### src/rtl/demux_stream_scheduler_if.sv
// Handshake/bus bundle for demux_stream_scheduler.
//   master : upstream producer + downstream consumers (drives data/valid, config, channel readys)
//   slave  : the scheduler (drives upstream ready, channel data/valid, status)
// Signals:
//   Enable_In, Mode_In, Select_In          : configuration / per-beat steering
//   Data_In, Data_Valid_In, Data_Ready_Out : upstream valid/ready stream
//   Channel_Data_Out, Channel_Valid_Out,
//   Channel_Ready_In                       : N downstream channels
//   Active_Channel_Out, Beat_Count_Out     : round-robin status
interface demux_stream_scheduler_if #(
  parameter int unsigned DATA_WIDTH   = 8,
  parameter int unsigned NUM_CHANNELS = 4,
  parameter int unsigned SEL_WIDTH    = 2
);
  logic                               Enable_In;
  logic                               Mode_In;
  logic [SEL_WIDTH-1:0]               Select_In;
  logic [DATA_WIDTH-1:0]              Data_In;
  logic                               Data_Valid_In;
  logic                               Data_Ready_Out;
  logic [NUM_CHANNELS*DATA_WIDTH-1:0] Channel_Data_Out;
  logic [NUM_CHANNELS-1:0]            Channel_Valid_Out;
  logic [NUM_CHANNELS-1:0]            Channel_Ready_In;
  logic [SEL_WIDTH-1:0]               Active_Channel_Out;
  logic [7:0]                         Beat_Count_Out;

  modport master (
    output Enable_In, Mode_In, Select_In, Data_In, Data_Valid_In, Channel_Ready_In,
    input  Data_Ready_Out, Channel_Data_Out, Channel_Valid_Out,
           Active_Channel_Out, Beat_Count_Out
  );

  modport slave (
    input  Enable_In, Mode_In, Select_In, Data_In, Data_Valid_In, Channel_Ready_In,
    output Data_Ready_Out, Channel_Data_Out, Channel_Valid_Out,
           Active_Channel_Out, Beat_Count_Out
  );
endinterface

### src/rtl/demux_stream_scheduler.sv
// Registered, handshaked 1:N stream demultiplexer. Each accepted beat is held
// in a one-entry register and steered to one channel, picked either by a
// round-robin pointer advancing every BURST_LEN beats or by a per-beat select.
// Ports:
//   Clock_In   : rising-edge clock
//   Reset_N_In : asynchronous active-low reset
//   bus        : demux_stream_scheduler_if slave (stream, channels, status)
module demux_stream_scheduler #(
  parameter int unsigned DATA_WIDTH   = 8,
  parameter int unsigned NUM_CHANNELS = 4,
  parameter int unsigned SEL_WIDTH    = 2,
  parameter int unsigned BURST_LEN    = 4
) (
  input  logic                     Clock_In,
  input  logic                     Reset_N_In,
  demux_stream_scheduler_if.slave  bus
);

  localparam int unsigned BusW   = NUM_CHANNELS * DATA_WIDTH;
  localparam int unsigned CntW   = 8;
  localparam logic [CntW-1:0] CntLast = CntW'(BURST_LEN - 1);

  typedef enum logic {
    ST_EMPTY = 1'b0,
    ST_FULL  = 1'b1
  } state_e;

  state_e                state_q, state_d;
  logic [SEL_WIDTH-1:0]  tgt_q, tgt_d;
  logic [SEL_WIDTH-1:0]  ptr_q, ptr_d;
  logic [CntW-1:0]       cnt_q, cnt_d;
  logic [NUM_CHANNELS-1:0] vld_q, vld_d;
  logic [BusW-1:0]       dat_q, dat_d;

  logic                  full_c;
  logic                  tgt_rdy_c;
  logic                  ready_c;
  logic                  accept_c;
  logic                  deliver_c;
  logic [SEL_WIDTH-1:0]  new_tgt_c;

  // Handshake decode; ready passes straight through from the target channel
  // so a beat can be delivered and replaced in the same cycle.
  assign full_c    = (state_q == ST_FULL);
  assign tgt_rdy_c = bus.Channel_Ready_In[tgt_q];
  assign ready_c   = bus.Enable_In && (!full_c || tgt_rdy_c);
  assign accept_c  = bus.Data_Valid_In && ready_c;
  assign deliver_c = full_c && tgt_rdy_c;
  assign new_tgt_c = bus.Mode_In ? bus.Select_In : ptr_q;

  // Next-state, holding register and round-robin bookkeeping
  always_comb begin
    state_d = state_q;
    tgt_d   = tgt_q;
    ptr_d   = ptr_q;
    cnt_d   = cnt_q;
    vld_d   = vld_q;
    dat_d   = dat_q;

    if (state_q == ST_EMPTY) begin
      if (accept_c) state_d = ST_FULL;
    end else begin
      if (deliver_c && !accept_c) state_d = ST_EMPTY;
    end

    // Channel outputs are kept pre-decoded so non-target lanes stay zero
    if (accept_c) begin
      tgt_d = new_tgt_c;
      vld_d = NUM_CHANNELS'(1) << new_tgt_c;
      dat_d = BusW'(bus.Data_In) << (new_tgt_c * DATA_WIDTH);
    end else if (deliver_c) begin
      vld_d = '0;
      dat_d = '0;
    end

    // Fixed-select beats leave the round-robin sequence untouched
    if (accept_c && !bus.Mode_In) begin
      if (cnt_q == CntLast) begin
        cnt_d = '0;
        ptr_d = ptr_q + SEL_WIDTH'(1);
      end else begin
        cnt_d = cnt_q + CntW'(1);
      end
    end
  end

  always_ff @(posedge Clock_In or negedge Reset_N_In) begin
    if (!Reset_N_In) begin
      state_q <= ST_EMPTY;
      tgt_q   <= '0;
      ptr_q   <= '0;
      cnt_q   <= '0;
      vld_q   <= '0;
      dat_q   <= '0;
    end else begin
      state_q <= state_d;
      tgt_q   <= tgt_d;
      ptr_q   <= ptr_d;
      cnt_q   <= cnt_d;
      vld_q   <= vld_d;
      dat_q   <= dat_d;
    end
  end

  assign bus.Data_Ready_Out     = ready_c;
  assign bus.Channel_Valid_Out  = vld_q;
  assign bus.Channel_Data_Out   = dat_q;
  assign bus.Active_Channel_Out = ptr_q;
  assign bus.Beat_Count_Out     = cnt_q;

endmodule

### src/flat_wrapper.sv
// flat-port wrapper written by rule: the top's interface ports become plain ports
module demux_stream_scheduler_flat 
#(
  parameter int unsigned DATA_WIDTH   = 8,
  parameter int unsigned NUM_CHANNELS = 4,
  parameter int unsigned SEL_WIDTH    = 2,
  parameter int unsigned BURST_LEN    = 4
)
  (Clock_In, Reset_N_In, bus_Enable_In, bus_Mode_In, bus_Select_In, bus_Data_In, bus_Data_Valid_In, bus_Channel_Ready_In, bus_Data_Ready_Out, bus_Channel_Data_Out, bus_Channel_Valid_Out, bus_Active_Channel_Out, bus_Beat_Count_Out);
  demux_stream_scheduler_if #(.DATA_WIDTH(DATA_WIDTH), .NUM_CHANNELS(NUM_CHANNELS), .SEL_WIDTH(SEL_WIDTH)) bus_i ();
  input  logic Clock_In;
  input  logic Reset_N_In;
  input wire logic [$bits(bus_i.Enable_In)-1:0] bus_Enable_In;
  input wire logic [$bits(bus_i.Mode_In)-1:0] bus_Mode_In;
  input wire logic [$bits(bus_i.Select_In)-1:0] bus_Select_In;
  input wire logic [$bits(bus_i.Data_In)-1:0] bus_Data_In;
  input wire logic [$bits(bus_i.Data_Valid_In)-1:0] bus_Data_Valid_In;
  input wire logic [$bits(bus_i.Channel_Ready_In)-1:0] bus_Channel_Ready_In;
  output wire logic [$bits(bus_i.Data_Ready_Out)-1:0] bus_Data_Ready_Out;
  output wire logic [$bits(bus_i.Channel_Data_Out)-1:0] bus_Channel_Data_Out;
  output wire logic [$bits(bus_i.Channel_Valid_Out)-1:0] bus_Channel_Valid_Out;
  output wire logic [$bits(bus_i.Active_Channel_Out)-1:0] bus_Active_Channel_Out;
  output wire logic [$bits(bus_i.Beat_Count_Out)-1:0] bus_Beat_Count_Out;
  assign bus_i.Enable_In = bus_Enable_In;
  assign bus_i.Mode_In = bus_Mode_In;
  assign bus_i.Select_In = bus_Select_In;
  assign bus_i.Data_In = bus_Data_In;
  assign bus_i.Data_Valid_In = bus_Data_Valid_In;
  assign bus_i.Channel_Ready_In = bus_Channel_Ready_In;
  assign bus_Data_Ready_Out = bus_i.Data_Ready_Out;
  assign bus_Channel_Data_Out = bus_i.Channel_Data_Out;
  assign bus_Channel_Valid_Out = bus_i.Channel_Valid_Out;
  assign bus_Active_Channel_Out = bus_i.Active_Channel_Out;
  assign bus_Beat_Count_Out = bus_i.Beat_Count_Out;
  demux_stream_scheduler #(.DATA_WIDTH(DATA_WIDTH), .NUM_CHANNELS(NUM_CHANNELS), .SEL_WIDTH(SEL_WIDTH), .BURST_LEN(BURST_LEN)) u_core (.Clock_In(Clock_In), .Reset_N_In(Reset_N_In), .bus(bus_i));
endmodule
### config.mk
export PLATFORM = asap7
export DESIGN_NAME = demux_stream_scheduler_flat
export DESIGN_NICKNAME = d
export VERILOG_FILES = /design/src/rtl/demux_stream_scheduler_if.sv /design/src/rtl/demux_stream_scheduler.sv /design/src/flat_wrapper.sv
export SDC_FILE = /design/constraint.sdc
export NUM_CORES = 1
export LEC_CHECK = 0
export BUFFER_PORTS_ARGS = -buffer_cell BUFx3_ASAP7_75t_R
export CORE_MARGIN = 1.5
export CORE_UTILIZATION = 41
export CORNER = BC
export CTS_BUF_LIST = BUFx16f_ASAP7_75t_R
export DETAILED_ROUTE_END_ITERATION = 6
export HOLD_SLACK_MARGIN = 2.0
export PLACE_DENSITY = 0.72
export SLEW_MARGIN = 10
export SYNTH_ARGS = -nofsm -noshare
export SYNTH_HDL_FRONTEND = slang
export SYNTH_SLANG_ARGS = --single-unit
### constraint.sdc
# times in ps, capacitances in fF
create_clock -name Clock_In -period 451 [get_ports Clock_In]
set_clock_uncertainty 20 [all_clocks]
set_input_delay 90.2 -clock Clock_In [delete_from_list [all_inputs] [get_ports Clock_In]]
set_output_delay 90.2 -clock Clock_In [all_outputs]
set_load 5 [all_outputs]
## Word level (Yosys, flattened, before mapping)

Cells that the tools add are included.

| storage, ports and cells | value |
|---|---|
| input port bits | 19 |
| output and inout bits | 47 |
| bits in registers | 49 |

| cells by class | value |
|---|---|
| shifts and indexed selects | 2 |
| add/subtract/negate cells | 2 |
| equality and inequality tests | 1 |
| multiplexer cells | 11 |
| magnitude comparators | 1 |
| reductions and logical operators | 11 |

Operator list:

| cell | number |
|---|---|
| $mux 32 | 2 |
| $shl 8x5->32 | 1 |
| $add 8x1->8 const B | 1 |
| $eq 8x2->1 const B | 1 |
| $mux 4 | 2 |
| $mux 8 | 1 |
| $logic_and 1x1->1 | 5 |
| $mux 1 | 4 |
| $shl 1x2->4 const A | 1 |
| $logic_not 1->1 | 3 |
| $lt 2x3->1 const B | 1 |
| $add 2x1->2 const B | 1 |
| $bmux 1 s2 | 1 |
| $mux 2 | 1 |
| $reduce_and 2->1 | 1 |
| $reduce_bool 2->1 | 1 |
| $logic_or 1x1->1 | 1 |

## Logic depth before layout (Yosys ltp)

Gate-level depths: netlist of run 1.

| logic depth | value |
|---|---|
| depth in word-level cells | 9 |
| depth in mapped cells | 7 |
| depth with buffers taken out | 5 |

## Worst setup path after synthesis of run 1

No wires, ideal clock.

| timing path | value |
|---|---|
| path type | input-to-output |
| start point | in bus_Channel_Ready_In[2] |
| end point | out bus_Data_Ready_Out |
| buffers on the path | 1 |
| stages | 5 |
| setup slack | 169.5 ps |
| arrival time | 171.3 ps |
| required time | 340.8 ps |
| path through | NAND2x1 -> OA211x2 -> BUFx6f -> AOI21x1 -> AND2x2 |

| between the ends | value |
|---|---|
| cells in the longest elaborated chain, start to end | 4 |

RTL lines:

| element | RTL line | RTL |
|---|---|---|
| from (decl) | flat_wrapper.sv:18 | `input wire logic [$bits(bus_i.Channel_Ready_In)-1:0] bus_Channel_Ready_In;` |
| $bmux 1 s2 | demux_stream_scheduler.sv:45 | `assign tgt_rdy_c = bus.Channel_Ready_In[tgt_q];` |
| $mux 1 (implied by the code) | demux_stream_scheduler.sv:45 |  |
| $logic_or 1x1->1 | demux_stream_scheduler.sv:46 | `assign ready_c = bus.Enable_In && (!full_c \|\| tgt_rdy_c);` |
| $logic_and 1x1->1 | demux_stream_scheduler.sv:46 |  |
| to (decl) | flat_wrapper.sv:19 | `output wire logic [$bits(bus_i.Data_Ready_Out)-1:0] bus_Data_Ready_Out;` |

Every way passes these cells. The select of a mux whose other input is x is not followed.

## Worst setup path in the final report of run 1

Ends and elaborated chain as after synthesis.

==> flow_summary.html, run 1 <==
<table>
<tr><th>Metric</th><th>Value</th></tr>
<tr><th colspan="2">Status</th></tr>
<tr><td>Result of the run</td><td>finished clean</td></tr>
<tr><th colspan="2">Placement</th></tr>
<tr><td>Total placed cells including tap cells</td><td>362</td></tr>
<tr><td>Post-Place Worst Slack</td><td>150.7 ps</td></tr>
<tr><td>Sum of net half-perimeters after detailed placement</td><td>486.1 um</td></tr>
<tr><td>Final GP Congestion</td><td>0.5291</td></tr>
<tr><td>Post-place instance area</td><td>40.39 um^2</td></tr>
<tr><td>PortBufs</td><td>65</td></tr>
<tr><th colspan="2">Setup path</th></tr>
<tr><td>Origin of the critical flop-to-flop path</td><td>u_core.tgt_q[0]</td></tr>
<tr><td>Bufs and invs on worst path</td><td>2</td></tr>
<tr><td>Library cell contributing the largest single delay on the critical path</td><td>OA211x2</td></tr>
<tr><td>Critical path required time</td><td>341 ps</td></tr>
<tr><td>Top Family by Delay on Critical Path</td><td>compound AO/OA/AOI/OAI gates</td></tr>
<tr><td>CP Class</td><td>input port to output port</td></tr>
<tr><td>Endpoint of the worst-slack reg-to-reg timing path</td><td>u_core.bus.Channel_Data_Out[6]</td></tr>
<tr><td>Worst-case reg-to-reg path depth</td><td>5</td></tr>
<tr><td>Worst-path fanout max</td><td>5</td></tr>
<tr><td>Reg2reg setup slack</td><td>194 ps</td></tr>
<tr><td>Cells along the critical path</td><td>BUFx3 -&gt; NAND2x1 -&gt; OA211x2 -&gt; AOI21x1 -&gt; AND2x2 -&gt; BUFx3</td></tr>
<tr><td>Data arrival time of the critical path</td><td>190 ps</td></tr>
<tr><td>Critical path launch point type</td><td>input port</td></tr>
<tr><td>Crit path capture type</td><td>output port</td></tr>
<tr><td>Cell type with the highest occurrence count on the critical path</td><td>BUFx3</td></tr>
<tr><td>Max stage delay on crit path</td><td>34 ps</td></tr>
<tr><th colspan="2">STA</th></tr>
<tr><td>Minimum clock period</td><td>300.5 ps</td></tr>
<tr><td>Total count of hold-check failures in the final report</td><td>0</td></tr>
<tr><td>Final worst-path cycle share</td><td>66.64%</td></tr>
<tr><td>Final number of max-transition violations</td><td>0</td></tr>
<tr><td>Final setup viols</td><td>0</td></tr>
<tr><td>Worst-Margin Slew</td><td>121.2 ps</td></tr>
<tr><td>Total Negative Setup Slacks</td><td>0 ps</td></tr>
<tr><td>Maximum achievable frequency</td><td>3.327 GHz</td></tr>
<tr><td>Relative slew margins</td><td>62.14%</td></tr>
<tr><td>Unrepaired setup endpoints after global routing</td><td>false</td></tr>
<tr><td>Post-route worst setup slack</td><td>150.5 ps</td></tr>
<tr><th colspan="2">Logic synthesis</th></tr>
<tr><td>Share of flip-flops with an asynchronous set or reset after synthesis</td><td>100.0%</td></tr>
<tr><td>Top area cells in the synthesized netlist</td><td>DFFASRHQNx1 58%, AO32x1 11%, INVx1 6.7%, XNOR2x2 3.0%, BUFx6f 2.7%</td></tr>
<tr><td>List of most frequent post-synthesis cells</td><td>49 x DFFASRHQNx1, 49 x INVx1, 31 x AO32x1</td></tr>
<tr><td>Most instantiated flip-flop cell in the synthesis netlist</td><td>DFFASRHQNx1</td></tr>
<tr><td>Synthesized area per cell</td><td>0.1641 um^2</td></tr>
<tr><td>Cell variety after synth</td><td>25</td></tr>
<tr><td>Synth Cell Area</td><td>31.83 um^2</td></tr>
<tr><td>Cell taking the most area after synthesis</td><td>DFFASRHQNx1</td></tr>
<tr><td>Register bit total from synthesis</td><td>49</td></tr>
<tr><td>YS warnings</td><td>1</td></tr>
<tr><td>Gate count after technology mapping</td><td>194</td></tr>
<tr><td>Share of the yosys chip area belonging to registers</td><td>58.36%</td></tr>
<tr><td>Synth top area share</td><td>58.36%</td></tr>
<tr><th colspan="2">Floorplanning</th></tr>
<tr><td>Io pins</td><td>66</td></tr>
<tr><td>Site Rows</td><td>32</td></tr>
<tr><td>Overall die height</td><td>11.81 um</td></tr>
<tr><td>Die Width</td><td>11.81 um</td></tr>
<tr><td>Initial Util</td><td>42.11%</td></tr>
<tr><td>CORE AREA</td><td>75.58 um^2</td></tr>
<tr><td>Die footprint</td><td>139.5 um^2</td></tr>
<tr><th colspan="2">Route</th></tr>
<tr><td>Antenna-violating nets left</td><td>0</td></tr>
<tr><td>Router iterations before antenna repair</td><td>3</td></tr>
<tr><td>Count of unresolved DRC violations after routing</td><td>0</td></tr>
<tr><td>Overall routed net length</td><td>672 um</td></tr>
<tr><td>Ratio of routed vias to standard cells</td><td>6.228</td></tr>
<tr><td>Detailed-route wire length per cell</td><td>1.821 um</td></tr>
<tr><td>Overall via count from detail_route</td><td>2298</td></tr>
<tr><td>Routed M3 length</td><td>307 um</td></tr>
<tr><td>Wl on M2</td><td>253 um</td></tr>
<tr><td>Initial drt markers</td><td>109</td></tr>
<tr><td>Length of routed M4 wiring</td><td>91 um</td></tr>
<tr><th colspan="2">Flow run</th></tr>
<tr><td>Maximum capacitance violations</td><td>0</td></tr>
<tr><th colspan="2">Worst hold path</th></tr>
<tr><td>Min-Delay Path Depth</td><td>1</td></tr>
<tr><td>Worst Hold Path EP</td><td>u_core.bus.Active_Channel_Out[0]</td></tr>
<tr><td>Path category of the worst min-delay check</td><td>flip-flop to flip-flop</td></tr>
<tr><td>Startpoint of the lowest-slack hold path</td><td>u_core.bus.Active_Channel_Out[0]</td></tr>
<tr><th colspan="2">Finish</th></tr>
<tr><td>Antenna diode count</td><td>0</td></tr>
<tr><td>Final nets</td><td>324</td></tr>
<tr><td>Area growth from synthesis to layout</td><td>32.25%</td></tr>
<tr><td>Final Non-Filler Cells</td><td>369</td></tr>
<tr><td>Fill count</td><td>406</td></tr>
<tr><td>Post-route cell area</td><td>42.09 um^2</td></tr>
<tr><td>Proportion of layout cells with a drive suffix above 1</td><td>30.16%</td></tr>
<tr><th colspan="2">Power and ir drop</th></tr>
<tr><td>Power consumption</td><td>0.6163 mW</td></tr>
<tr><td>Leakage dissipation</td><td>19.66 nW</td></tr>
<tr><td>Peak supply drop</td><td>3.708 mV</td></tr>
<tr><td>Pwr dens</td><td>14640 nW/um^2</td></tr>
<tr><th colspan="2">Global route</th></tr>
<tr><td>Remaining global-route overflow</td><td>0</td></tr>
<tr><td>Wire length of the first global-routing pass</td><td>1.100 mm</td></tr>
<tr><td>Tot GR Track Use</td><td>6.058%</td></tr>
<tr><td>Via count of the first global-routing pass</td><td>2127</td></tr>
<tr><td>Largest net degree at the start of global routing</td><td>50</td></tr>
<tr><th colspan="2">Clocking</th></tr>
<tr><td>Post-cts gate resize count</td><td>0</td></tr>
<tr><td>Clk Latency, worst-skew pair</td><td>32 ps</td></tr>
<tr><td>Clock tree from TritonCTS</td><td>done</td></tr>
<tr><td>Maximum clock path buffer count</td><td>2</td></tr>
<tr><td>Clock sinks</td><td>49</td></tr>
<tr><td>Clk Tree Root Cell</td><td>BUFx16f</td></tr>
<tr><td>CTS HTree Levels</td><td>2</td></tr>
<tr><td>Number of buffers created by CTS</td><td>5</td></tr>
<tr><td>CTS clock-pin slew for the worst setup and hold paths</td><td>9 ps</td></tr>
<tr><td>CTS Hold Bufs</td><td>0</td></tr>
<tr><td>Post-CTS Setup Repair Bufs</td><td>0</td></tr>
</table>
-- final cells by class --
cell class / count / area [um^2] / area share, %
flip-flops and latches: 49 / 18.57 / 44.13
multi-input cells: 86 / 9.973 / 23.69
repair buffers: 65 / 5.686 / 13.51
inverters: 49 / 2.143 / 5.092
tie cells: 49 / 2.143 / 5.092
well taps: 64 / 1.866 / 4.434
clock buffers: 5 / 1.604 / 3.810
clock inverters: 2 / 0.1021 / 0.2425
-- layer usage --
layer	vias to the layer above	global-route usage, %	part of all wire, %
M7	-	0	0
M6	0	0	0
M5	0	1.252	3.1
M4	26	3.009	14
M3	160	11.19	46
M2	1271	14.45	38
M1	841	-	-
-- per-stage QoR --
| stage | util (%) | hold WS [ps] |
|---|---|---|
| 2_1_floorplan | - | 22.12 |
| 3_3_place_gp | 53.43 | 24.01 |
| 3_5_place_dp | 53.43 | 25.65 |
| 4_1_cts | 55.69 | 26.54 |
| 5_1_grt | 55.69 | 27.60 |
| 6_report | 55.69 | 26.09 |
-- sequential cells by signal, indices dropped and copies added (netlist names) --
name / cells
u_core.bus.Channel_Data_Out: 32
u_core.bus.Beat_Count_Out: 8
u_core.bus.Channel_Valid_Out: 4
u_core.bus.Active_Channel_Out: 2
u_core.tgt_q: 2
u_core.full_c: 1
-- worst max path at each step --
stage                                        from                  to  slack (ps)  depth (start not counted)
after floorplan           bus_Channel_Ready_In[2]  bus_Data_Ready_Out         169                          5
after global placement    bus_Channel_Ready_In[2]  bus_Data_Ready_Out         151                          6
after detailed placement  bus_Channel_Ready_In[2]  bus_Data_Ready_Out         151                          6
after CTS                 bus_Channel_Ready_In[2]  bus_Data_Ready_Out         150                          6
after global routing      bus_Channel_Ready_In[2]  bus_Data_Ready_Out         146                          6
final                     bus_Channel_Ready_In[2]  bus_Data_Ready_Out         150                          6
-- report_power, final --
| part | switching [mW] | leakage, nW | internal (mW) |
|---|---|---|---|
| Clock | 0.0590 | 1.68 | 0.102 |
| Sequential | 0.0282 | 5.24 | 0.178 |
| Combinational | 0.151 | 12.7 | 0.0984 |
| Total | 0.238 | 19.7 | 0.378 |
-- cells by family after synthesis --
family / share of synthesized area (%)
xor gates and xnor gates: 3.023
other: 0.1374
buffers and inverters: 10.17
DFF: 58.36
and+or+nand+nor: 6.917
AOI/OAI and AO/OA: 21.39
-- cells in the final DEF (no fill, tap or decap), drive strengths merged --
| cell | n |
|---|---|
| BUF | 70 |
| INV | 51 |
| DFFASRHQN | 49 |
| TIEHI | 49 |
| AO32 | 34 |
| NAND2 | 7 |
| XNOR2 | 6 |
| NOR2 | 5 |
| AOI21 | 5 |
| OA21 | 4 |
| AND2 | 3 |
| AO21 | 3 |
| OA211 | 2 |
| OR5 | 2 |
| AO211 | 2 |
| OAI21 | 2 |
| AOI211 | 2 |
| AND4 | 2 |
| AND3 | 2 |
| AO22 | 2 |
| OR3 | 1 |
| OR2 | 1 |
| OR4 | 1 |
-- worst reg2reg max path, stage delays in order (launching register included) --
cell	delay [ps]
DFFASRHQNx1	58
NAND2x1	19
OA211x2	30
AO211x2	26
OA21x2	43
AO32x2	48
Note: power is estimated with default switching activity, not from simulation.
==> inputs of run 2 (changes only) <==
PLACE_DENSITY = 0.74   (was 0.72)
clock period = 265 ps   (was 451 ps; I/O delays follow)
==> run 2 against run 1 <==
Effect of this change:
- hold slack got worse by 12 ps
- total power increased by 72%
- flip-flop and latch count unchanged
- global-route usage decreased by 0.18 points
- critical path depth decreased by 1
- wire length decreased by 1.9%
- critical endpoint unchanged
- highest routed layer unchanged
- worst setup slack got worse by 150 ps
==> flow_summary.html, run 2 (synthesized netlist as in run 1, its figures left out) <==
<table>
<tr><th>Metric</th><th>Value</th></tr>
<tr><th colspan="2">Status</th></tr>
<tr><td>Result of the run</td><td>finished clean</td></tr>
<tr><th colspan="2">Clocking</th></tr>
<tr><td>CTS clock-pin slew for the worst setup and hold paths</td><td>11 ps</td></tr>
<tr><td>Clk Latency, worst-skew pair</td><td>33 ps</td></tr>
<tr><td>Maximum clock path buffer count</td><td>2</td></tr>
<tr><td>CTS HTree Levels</td><td>2</td></tr>
<tr><td>Post-CTS Setup Repair Bufs</td><td>0</td></tr>
<tr><td>CTS Hold Bufs</td><td>0</td></tr>
<tr><td>Clock sinks</td><td>49</td></tr>
<tr><td>Clk Tree Root Cell</td><td>BUFx16f</td></tr>
<tr><td>Post-cts gate resize count</td><td>0</td></tr>
<tr><td>Number of buffers created by CTS</td><td>5</td></tr>
<tr><td>Clock tree from TritonCTS</td><td>done</td></tr>
<tr><th colspan="2">STA</th></tr>
<tr><td>Final number of max-transition violations</td><td>0</td></tr>
<tr><td>Final worst-path cycle share</td><td>98.20%</td></tr>
<tr><td>Total count of hold-check failures in the final report</td><td>0</td></tr>
<tr><td>Maximum achievable frequency</td><td>3.843 GHz</td></tr>
<tr><td>Relative slew margins</td><td>64.29%</td></tr>
<tr><td>Unrepaired setup endpoints after global routing</td><td>false</td></tr>
<tr><td>Smallest hold slack</td><td>13.73 ps</td></tr>
<tr><td>Final setup viols</td><td>0</td></tr>
<tr><td>Worst-Margin Slew</td><td>114.3 ps</td></tr>
<tr><td>Total Negative Setup Slacks</td><td>0 ps</td></tr>
<tr><td>Minimum clock period</td><td>260.2 ps</td></tr>
<tr><th colspan="2">Placement</th></tr>
<tr><td>PortBufs</td><td>65</td></tr>
<tr><td>Final GP Congestion</td><td>0.5245</td></tr>
<tr><td>Sum of net half-perimeters after detailed placement</td><td>494.6 um</td></tr>
<tr><th colspan="2">Floorplanning</th></tr>
<tr><td>CORE AREA</td><td>75.58 um^2</td></tr>
<tr><td>Initial Util</td><td>42.11%</td></tr>
<tr><td>Io pins</td><td>66</td></tr>
<tr><td>Die Width</td><td>11.81 um</td></tr>
<tr><td>Die footprint</td><td>139.5 um^2</td></tr>
<tr><td>Site Rows</td><td>32</td></tr>
<tr><td>Overall die height</td><td>11.81 um</td></tr>
<tr><th colspan="2">Power and ir drop</th></tr>
<tr><td>Leakage dissipation</td><td>19.76 nW</td></tr>
<tr><td>Pwr dens</td><td>25120 nW/um^2</td></tr>
<tr><td>Peak supply drop</td><td>6.160 mV</td></tr>
<tr><th colspan="2">Setup path</th></tr>
<tr><td>CP Class</td><td>flip-flop to output port</td></tr>
<tr><td>Origin of the critical flop-to-flop path</td><td>u_core.tgt_q[0]</td></tr>
<tr><td>Library cell contributing the largest single delay on the critical path</td><td>DFFASRHQNx1</td></tr>
<tr><td>Last element of the critical path</td><td>bus_Data_Ready_Out</td></tr>
<tr><td>Max stage delay on crit path</td><td>57 ps</td></tr>
<tr><td>Endpoint of the worst-slack reg-to-reg timing path</td><td>u_core.bus.Channel_Data_Out[7]</td></tr>
<tr><td>Critical path required time</td><td>192 ps</td></tr>
<tr><td>Worst setup path start</td><td>u_core.tgt_q[0]</td></tr>
<tr><td>Worst-case reg-to-reg path depth</td><td>5</td></tr>
<tr><td>Worst-path fanout max</td><td>6</td></tr>
<tr><td>Data arrival time of the critical path</td><td>187 ps</td></tr>
<tr><td>Reg2reg setup slack</td><td>12 ps</td></tr>
<tr><td>Crit path capture type</td><td>output port</td></tr>
<tr><td>Cells along the critical path</td><td>NAND2x1 -&gt; OA211x2 -&gt; AOI21x1 -&gt; AND2x2 -&gt; BUFx3</td></tr>
<tr><td>Critical path launch point type</td><td>flip-flop</td></tr>
<tr><th colspan="2">Finish</th></tr>
<tr><td>Proportion of layout cells with a drive suffix above 1</td><td>30.72%</td></tr>
<tr><td>Area growth from synthesis to layout</td><td>32.62%</td></tr>
<tr><td>Antenna diode count</td><td>0</td></tr>
<tr><td>Leading cell type in the layout, fill and taps excluded</td><td>BUFx3</td></tr>
<tr><td>Final nets</td><td>324</td></tr>
<tr><td>Most frequent cells in the layout</td><td>65 x BUFx3, 49 x INVx1, 49 x DFFASRHQNx1, 49 x TIEHIx1, 31 x AO32x1</td></tr>
<tr><td>Flip-flop count of the largest register after layout</td><td>32</td></tr>
<tr><th colspan="2">Route</th></tr>
<tr><td>Detailed-route wire length per cell</td><td>1.781 um</td></tr>
<tr><td>Count of unresolved DRC violations after routing</td><td>0</td></tr>
<tr><td>Antenna-violating nets left</td><td>0</td></tr>
<tr><td>Initial drt markers</td><td>86</td></tr>
<tr><td>Overall via count from detail_route</td><td>2263</td></tr>
<tr><td>Overall routed net length</td><td>659 um</td></tr>
<tr><td>Router iterations before antenna repair</td><td>2</td></tr>
<tr><td>Ratio of routed vias to standard cells</td><td>6.116</td></tr>
<tr><th colspan="2">Global route</th></tr>
<tr><td>Largest net degree at the start of global routing</td><td>50</td></tr>
<tr><td>Global Route M2 Usage</td><td>13.34%</td></tr>
<tr><td>M3 Resource Use GR</td><td>11.23%</td></tr>
<tr><td>Layer carrying the most global-route usage</td><td>M2</td></tr>
<tr><td>Via count of the first global-routing pass</td><td>2133</td></tr>
<tr><td>Tot GR Track Use</td><td>5.874%</td></tr>
<tr><td>Wire length of the first global-routing pass</td><td>1.052 mm</td></tr>
<tr><td>Remaining global-route overflow</td><td>0</td></tr>
<tr><td>Global Route M4 Usage</td><td>2.778%</td></tr>
<tr><th colspan="2">Flow run</th></tr>
<tr><td>Maximum capacitance violations</td><td>0</td></tr>
<tr><th colspan="2">Worst hold path</th></tr>
<tr><td>Path category of the worst min-delay check</td><td>input port to asynchronous set/reset pin</td></tr>
</table>
[run 2: area by class of cell]
cell class	count	area, um^2
inverters	49	2.143
tie cells	49	2.143
clock inverters	3	0.2187
fillers	420	33.37
flip-flops and latches	49	18.57
multi-input cells	86	9.973
repair buffers	65	5.686
clock buffers	5	1.604
well taps	64	1.866
[run 2: per-stage QoR]
stage	setup slack [ps]	std cells	utilization (%)	area, um^2	power (mW)
after floorplan	40.05	242	-	33.93	0.6752
after global placement	21.96	362	53.43	40.39	0.7758
after detailed placement	19.55	362	53.43	40.39	0.7808
after CTS	6.142	370	55.84	42.21	1.068
after global routing	1.640	370	55.84	42.21	1.093
final	4.774	370	55.84	42.21	1.060
[run 2: worst max-delay path, delay by kind of cell (launching register included)]
kind / cells / cell delay [ps]
buffers and inverters: 1 / 16
AND/OR/NAND/NOR: 2 / 28
AO/OA/AOI/OAI: 2 / 51
flip-flops: 1 / 57
[run 2: power breakdown]
part | leakage, nW | internal, mW | switching (mW)
clock network | 1.78 | 0.177 | 0.110
registers | 5.24 | 0.302 | 0.0479
logic | 12.7 | 0.167 | 0.255
total | 19.8 | 0.647 | 0.413
[run 2: worst min-delay path by stage]
stage / cells past startpoint / from / slack (ps) / endpoint
finish: 1 / Reset_N_In / 14 / u_core.bus.Channel_Data_Out[30]
global route: 2 / bus_Data_In[4] / 16 / u_core.bus.Channel_Data_Out[20]
CTS: 2 / bus_Data_In[6] / 17 / u_core.bus.Channel_Data_Out[14]
detailed placement: 1 / u_core.bus.Active_Channel_Out[0] / 24 / u_core.bus.Active_Channel_Out[0]
global placement: 1 / u_core.bus.Active_Channel_Out[0] / 24 / u_core.bus.Active_Channel_Out[0]
floorplan: 0 / Reset_N_In / 16 / u_core.bus.Active_Channel_Out[0]
[run 2: per-layer routing]
| metal | routed length (um) | up-vias | share of wire (%) |
|---|---|---|---|
| M7 | 0 | - | 0 |
| M6 | 0 | 0 | 0 |
| M5 | 21 | 0 | 3.2 |
| M4 | 81 | 28 | 12 |
| M3 | 311 | 165 | 47 |
| M2 | 245 | 1228 | 37 |
| M1 | - | 842 | - |
==> inputs of run 3 (changes only) <==
ABC_AREA = 1   (was not set)
PLACE_DENSITY = 0.73   (was 0.74)
==> run 3 against run 2 <==
Effect of this change:
- via count up 13%
- first-iteration DRC count down 45%
- register-to-register slack better by 10 ps
- global-route usage is 0.29 points lower
- hold slack worse by 0.76 ps
- total power up 11%
- synthesized cell count is 44% higher
- wire length increased by 9.4%
- non-clock buffer count increased by 4
- count of clock-buffer cells in the layout did not move
- critical endpoint unchanged
==> flow_summary.html, run 3 <==
<table>
<tr><th>Metric</th><th>Value</th></tr>
<tr><th colspan="2">STA</th></tr>
<tr><td>Minimum clock period</td><td>244.0 ps</td></tr>
<tr><td>Total Negative Setup Slacks</td><td>0 ps</td></tr>
<tr><td>Final worst-path cycle share</td><td>92.09%</td></tr>
<tr><td>Final setup viols</td><td>0</td></tr>
<tr><td>Relative slew margins</td><td>60.42%</td></tr>
<tr><td>Total count of hold-check failures in the final report</td><td>0</td></tr>
<tr><td>Maximum achievable frequency</td><td>4.098 GHz</td></tr>
<tr><td>Worst-Margin Slew</td><td>126.6 ps</td></tr>
<tr><td>Smallest hold slack</td><td>12.96 ps</td></tr>
<tr><td>Unrepaired setup endpoints after global routing</td><td>false</td></tr>
<tr><td>Final number of max-transition violations</td><td>0</td></tr>
<tr><th colspan="2">Finish</th></tr>
<tr><td>Flip-flop count of the largest register after layout</td><td>32</td></tr>
<tr><td>Area growth from synthesis to layout</td><td>30.14%</td></tr>
<tr><td>Final nets</td><td>418</td></tr>
<tr><td>Proportion of layout cells with a drive suffix above 1</td><td>24.75%</td></tr>
<tr><td>Most frequent cells in the layout</td><td>114 x NAND2x1, 68 x BUFx3, 53 x INVx1, 49 x DFFASRHQNx1, 49 x TIEHIx1</td></tr>
<tr><td>Final Non-Filler Cells</td><td>470</td></tr>
<tr><td>Antenna diode count</td><td>0</td></tr>
<tr><td>Leading cell type in the layout, fill and taps excluded</td><td>NAND2x1</td></tr>
<tr><td>Fill count</td><td>500</td></tr>
<tr><th colspan="2">Logic synthesis</th></tr>
<tr><td>Most instantiated flip-flop cell in the synthesis netlist</td><td>DFFASRHQNx1</td></tr>
<tr><td>Most common cell in the netlist</td><td>NAND2x1</td></tr>
<tr><td>Register bit total from synthesis</td><td>49</td></tr>
<tr><td>Synthesized area per cell</td><td>0.1354 um^2</td></tr>
<tr><td>Synth Cell Area</td><td>37.92 um^2</td></tr>
<tr><td>Top area cells in the synthesized netlist</td><td>DFFASRHQNx1 49%, NAND2x1 26%, INVx1 6.1%, XOR2x2 3.0%, OAI21x1 2.5%</td></tr>
<tr><td>Gate count after technology mapping</td><td>280</td></tr>
<tr><td>List of most frequent post-synthesis cells</td><td>114 x NAND2x1, 53 x INVx1, 49 x DFFASRHQNx1</td></tr>
<tr><td>Cell taking the most area after synthesis</td><td>DFFASRHQNx1</td></tr>
<tr><td>Share of the yosys chip area belonging to registers</td><td>48.98%</td></tr>
<tr><td>Cell variety after synth</td><td>21</td></tr>
<tr><td>YS warnings</td><td>1</td></tr>
<tr><td>Synth top area share</td><td>48.98%</td></tr>
<tr><td>Share of flip-flops with an asynchronous set or reset after synthesis</td><td>100.0%</td></tr>
<tr><th colspan="2">Power and ir drop</th></tr>
<tr><td>Switching power as a share of total power</td><td>41.59%</td></tr>
<tr><td>Peak supply drop</td><td>6.544 mV</td></tr>
<tr><td>Pwr dens</td><td>23800 nW/um^2</td></tr>
<tr><td>Part of the power in the clock network</td><td>25.1%</td></tr>
<tr><td>Internal power contribution</td><td>0.6860 mW</td></tr>
<tr><td>Part of the total power dissipated in sequential elements</td><td>29.4%</td></tr>
<tr><td>Combinational share of power</td><td>45.5%</td></tr>
<tr><td>Switching pwr</td><td>0.4885 mW</td></tr>
<tr><td>Leakage dissipation</td><td>26.28 nW</td></tr>
<tr><th colspan="2">Clocking</th></tr>
<tr><td>Clk Tree Root Cell</td><td>BUFx16f</td></tr>
<tr><td>Maximum clock path buffer count</td><td>2</td></tr>
<tr><td>CTS HTree Levels</td><td>2</td></tr>
<tr><td>Clock tree from TritonCTS</td><td>done</td></tr>
<tr><td>Post-cts gate resize count</td><td>0</td></tr>
<tr><td>CTS Hold Bufs</td><td>0</td></tr>
<tr><td>CTS clock-pin slew for the worst setup and hold paths</td><td>10 ps</td></tr>
<tr><td>Number of buffers created by CTS</td><td>5</td></tr>
<tr><td>Clk Latency, worst-skew pair</td><td>33 ps</td></tr>
<tr><td>Clock sinks</td><td>49</td></tr>
<tr><td>Post-CTS Setup Repair Bufs</td><td>0</td></tr>
<tr><th colspan="2">Setup path</th></tr>
<tr><td>Crit path capture type</td><td>output port</td></tr>
<tr><td>Endpoint of the worst-slack reg-to-reg timing path</td><td>u_core.bus.Channel_Data_Out[23]</td></tr>
<tr><td>Data arrival time of the critical path</td><td>171 ps</td></tr>
<tr><td>Worst-case reg-to-reg path depth</td><td>10</td></tr>
<tr><td>Worst-path fanout max</td><td>4</td></tr>
<tr><td>Reg2reg setup slack</td><td>23 ps</td></tr>
<tr><td>Origin of the critical flop-to-flop path</td><td>u_core.tgt_q[0]</td></tr>
<tr><td>CP Class</td><td>flip-flop to output port</td></tr>
<tr><td>Critical path launch point type</td><td>flip-flop</td></tr>
<tr><td>Critical path required time</td><td>192 ps</td></tr>
<tr><th colspan="2">Floorplanning</th></tr>
<tr><td>Die Width</td><td>12.62 um</td></tr>
<tr><td>Site Rows</td><td>35</td></tr>
<tr><td>Initial Util</td><td>41.99%</td></tr>
<tr><td>Io pins</td><td>66</td></tr>
<tr><td>Overall die height</td><td>12.62 um</td></tr>
<tr><td>CORE AREA</td><td>90.32 um^2</td></tr>
<tr><td>Die footprint</td><td>159.2 um^2</td></tr>
<tr><th colspan="2">Global route</th></tr>
<tr><td>Tot GR Track Use</td><td>5.580%</td></tr>
<tr><td>Via count of the first global-routing pass</td><td>2492</td></tr>
<tr><td>Wire length of the first global-routing pass</td><td>1.182 mm</td></tr>
<tr><td>Global Route M2 Usage</td><td>12.72%</td></tr>
<tr><td>Global Route M4 Usage</td><td>2.038%</td></tr>
<tr><td>Remaining global-route overflow</td><td>0</td></tr>
<tr><td>Layer carrying the most global-route usage</td><td>M2</td></tr>
<tr><td>M3 Resource Use GR</td><td>11.06%</td></tr>
<tr><td>Largest net degree at the start of global routing</td><td>50</td></tr>
<tr><th colspan="2">Route</th></tr>
<tr><td>Initial drt markers</td><td>47</td></tr>
<tr><td>Overall routed net length</td><td>721 um</td></tr>
<tr><td>Detailed-route wire length per cell</td><td>1.534 um</td></tr>
<tr><td>Count of unresolved DRC violations after routing</td><td>0</td></tr>
<tr><td>Overall via count from detail_route</td><td>2550</td></tr>
<tr><td>Ratio of routed vias to standard cells</td><td>5.426</td></tr>
<tr><td>Antenna-violating nets left</td><td>0</td></tr>
<tr><td>Router iterations before antenna repair</td><td>4</td></tr>
<tr><th colspan="2">Placement</th></tr>
<tr><td>PortBufs</td><td>65</td></tr>
<tr><td>Sum of net half-perimeters after detailed placement</td><td>555 um</td></tr>
<tr><td>Final GP Congestion</td><td>0.5180</td></tr>
<tr><td>Total placed cells including tap cells</td><td>462</td></tr>
<tr><th colspan="2">Worst hold path</th></tr>
<tr><td>Path category of the worst min-delay check</td><td>input port to asynchronous set/reset pin</td></tr>
<tr><th colspan="2">Flow run</th></tr>
<tr><td>Maximum capacitance violations</td><td>0</td></tr>
<tr><th colspan="2">Status</th></tr>
<tr><td>Result of the run</td><td>finished clean</td></tr>
</table>
## run 3: per-stage QoR
stage	setup slack (ps)	instance area [um^2]	total power, mW	utilization [%]
floorplan	37.56	40.02	0.7528	-
global placement	31.07	47.49	0.8845	52.57
detailed placement	27.96	47.49	0.8890	52.57
CTS	19.76	49.35	1.185	54.64
global route	11.08	49.35	1.214	54.64
finish	20.97	49.35	1.175	54.64
## run 3: cells by family (layout without fill, tap and decap cells)
family,after synthesis,count (layout),share of synthesized area [%]
compound gates,23,23,6.305
other cells,1,49,0.1153
xor+xnor,8,8,3.383
flops,49,49,48.98
simple gates,140,140,33.18
buf+inv,59,131,8.035
## run 3: cell type report
class                      count  area, um^2  share of cell area [%]
tap                           70       2.041                   4.136
inverter                      54       2.377                   4.815
tie                           49       2.143                   4.343
timing repair buffer          69       6.094                   12.35
sequential                    49       18.57                   37.64
clock buffer                   5       1.604                   3.250
clock inverter                 3      0.2624                  0.5318
multi-input combinational    171       16.26                   32.94
## run 3: power by group through the flow
stage / Sequential (mW) / Combinational, mW / Clock, mW
2_1_floorplan: 0.344 / 0.408 / 0
3_3_place_gp: 0.349 / 0.536 / 0
3_5_place_dp: 0.350 / 0.539 / 0
4_1_cts: 0.345 / 0.542 / 0.298
5_1_grt: 0.349 / 0.560 / 0.305
6_report: 0.345 / 0.535 / 0.295
## run 3: critical path, stage by stage, from the launching register on
cell and delay (ps):
DFFASRHQNx1 56, INVx2 13, NAND2x1 8, NAND2x1 13, AOI21x1 16, NOR2x1 12, BUFx3 18
## run 3: worst max-delay path by stage
stage / start / slack, ps / end
final: u_core.tgt_q[0] / 21 / bus_Data_Ready_Out
after global routing: u_core.tgt_q[0] / 11 / u_core.bus.Channel_Data_Out[5]
after CTS: u_core.tgt_q[0] / 20 / bus_Data_Ready_Out
after detailed placement: u_core.tgt_q[0] / 28 / u_core.bus.Channel_Data_Out[23]
after global placement: u_core.tgt_q[0] / 31 / u_core.bus.Channel_Data_Out[5]
after floorplan: u_core.tgt_q[0] / 38 / u_core.bus.Channel_Data_Out[10]
## run 3: layer usage
layer	vias up	wire [um]
M3	136	347
M5	0	24
M6	0	0
M2	1375	282
M1	1003	-
M7	-	0
M4	36	66
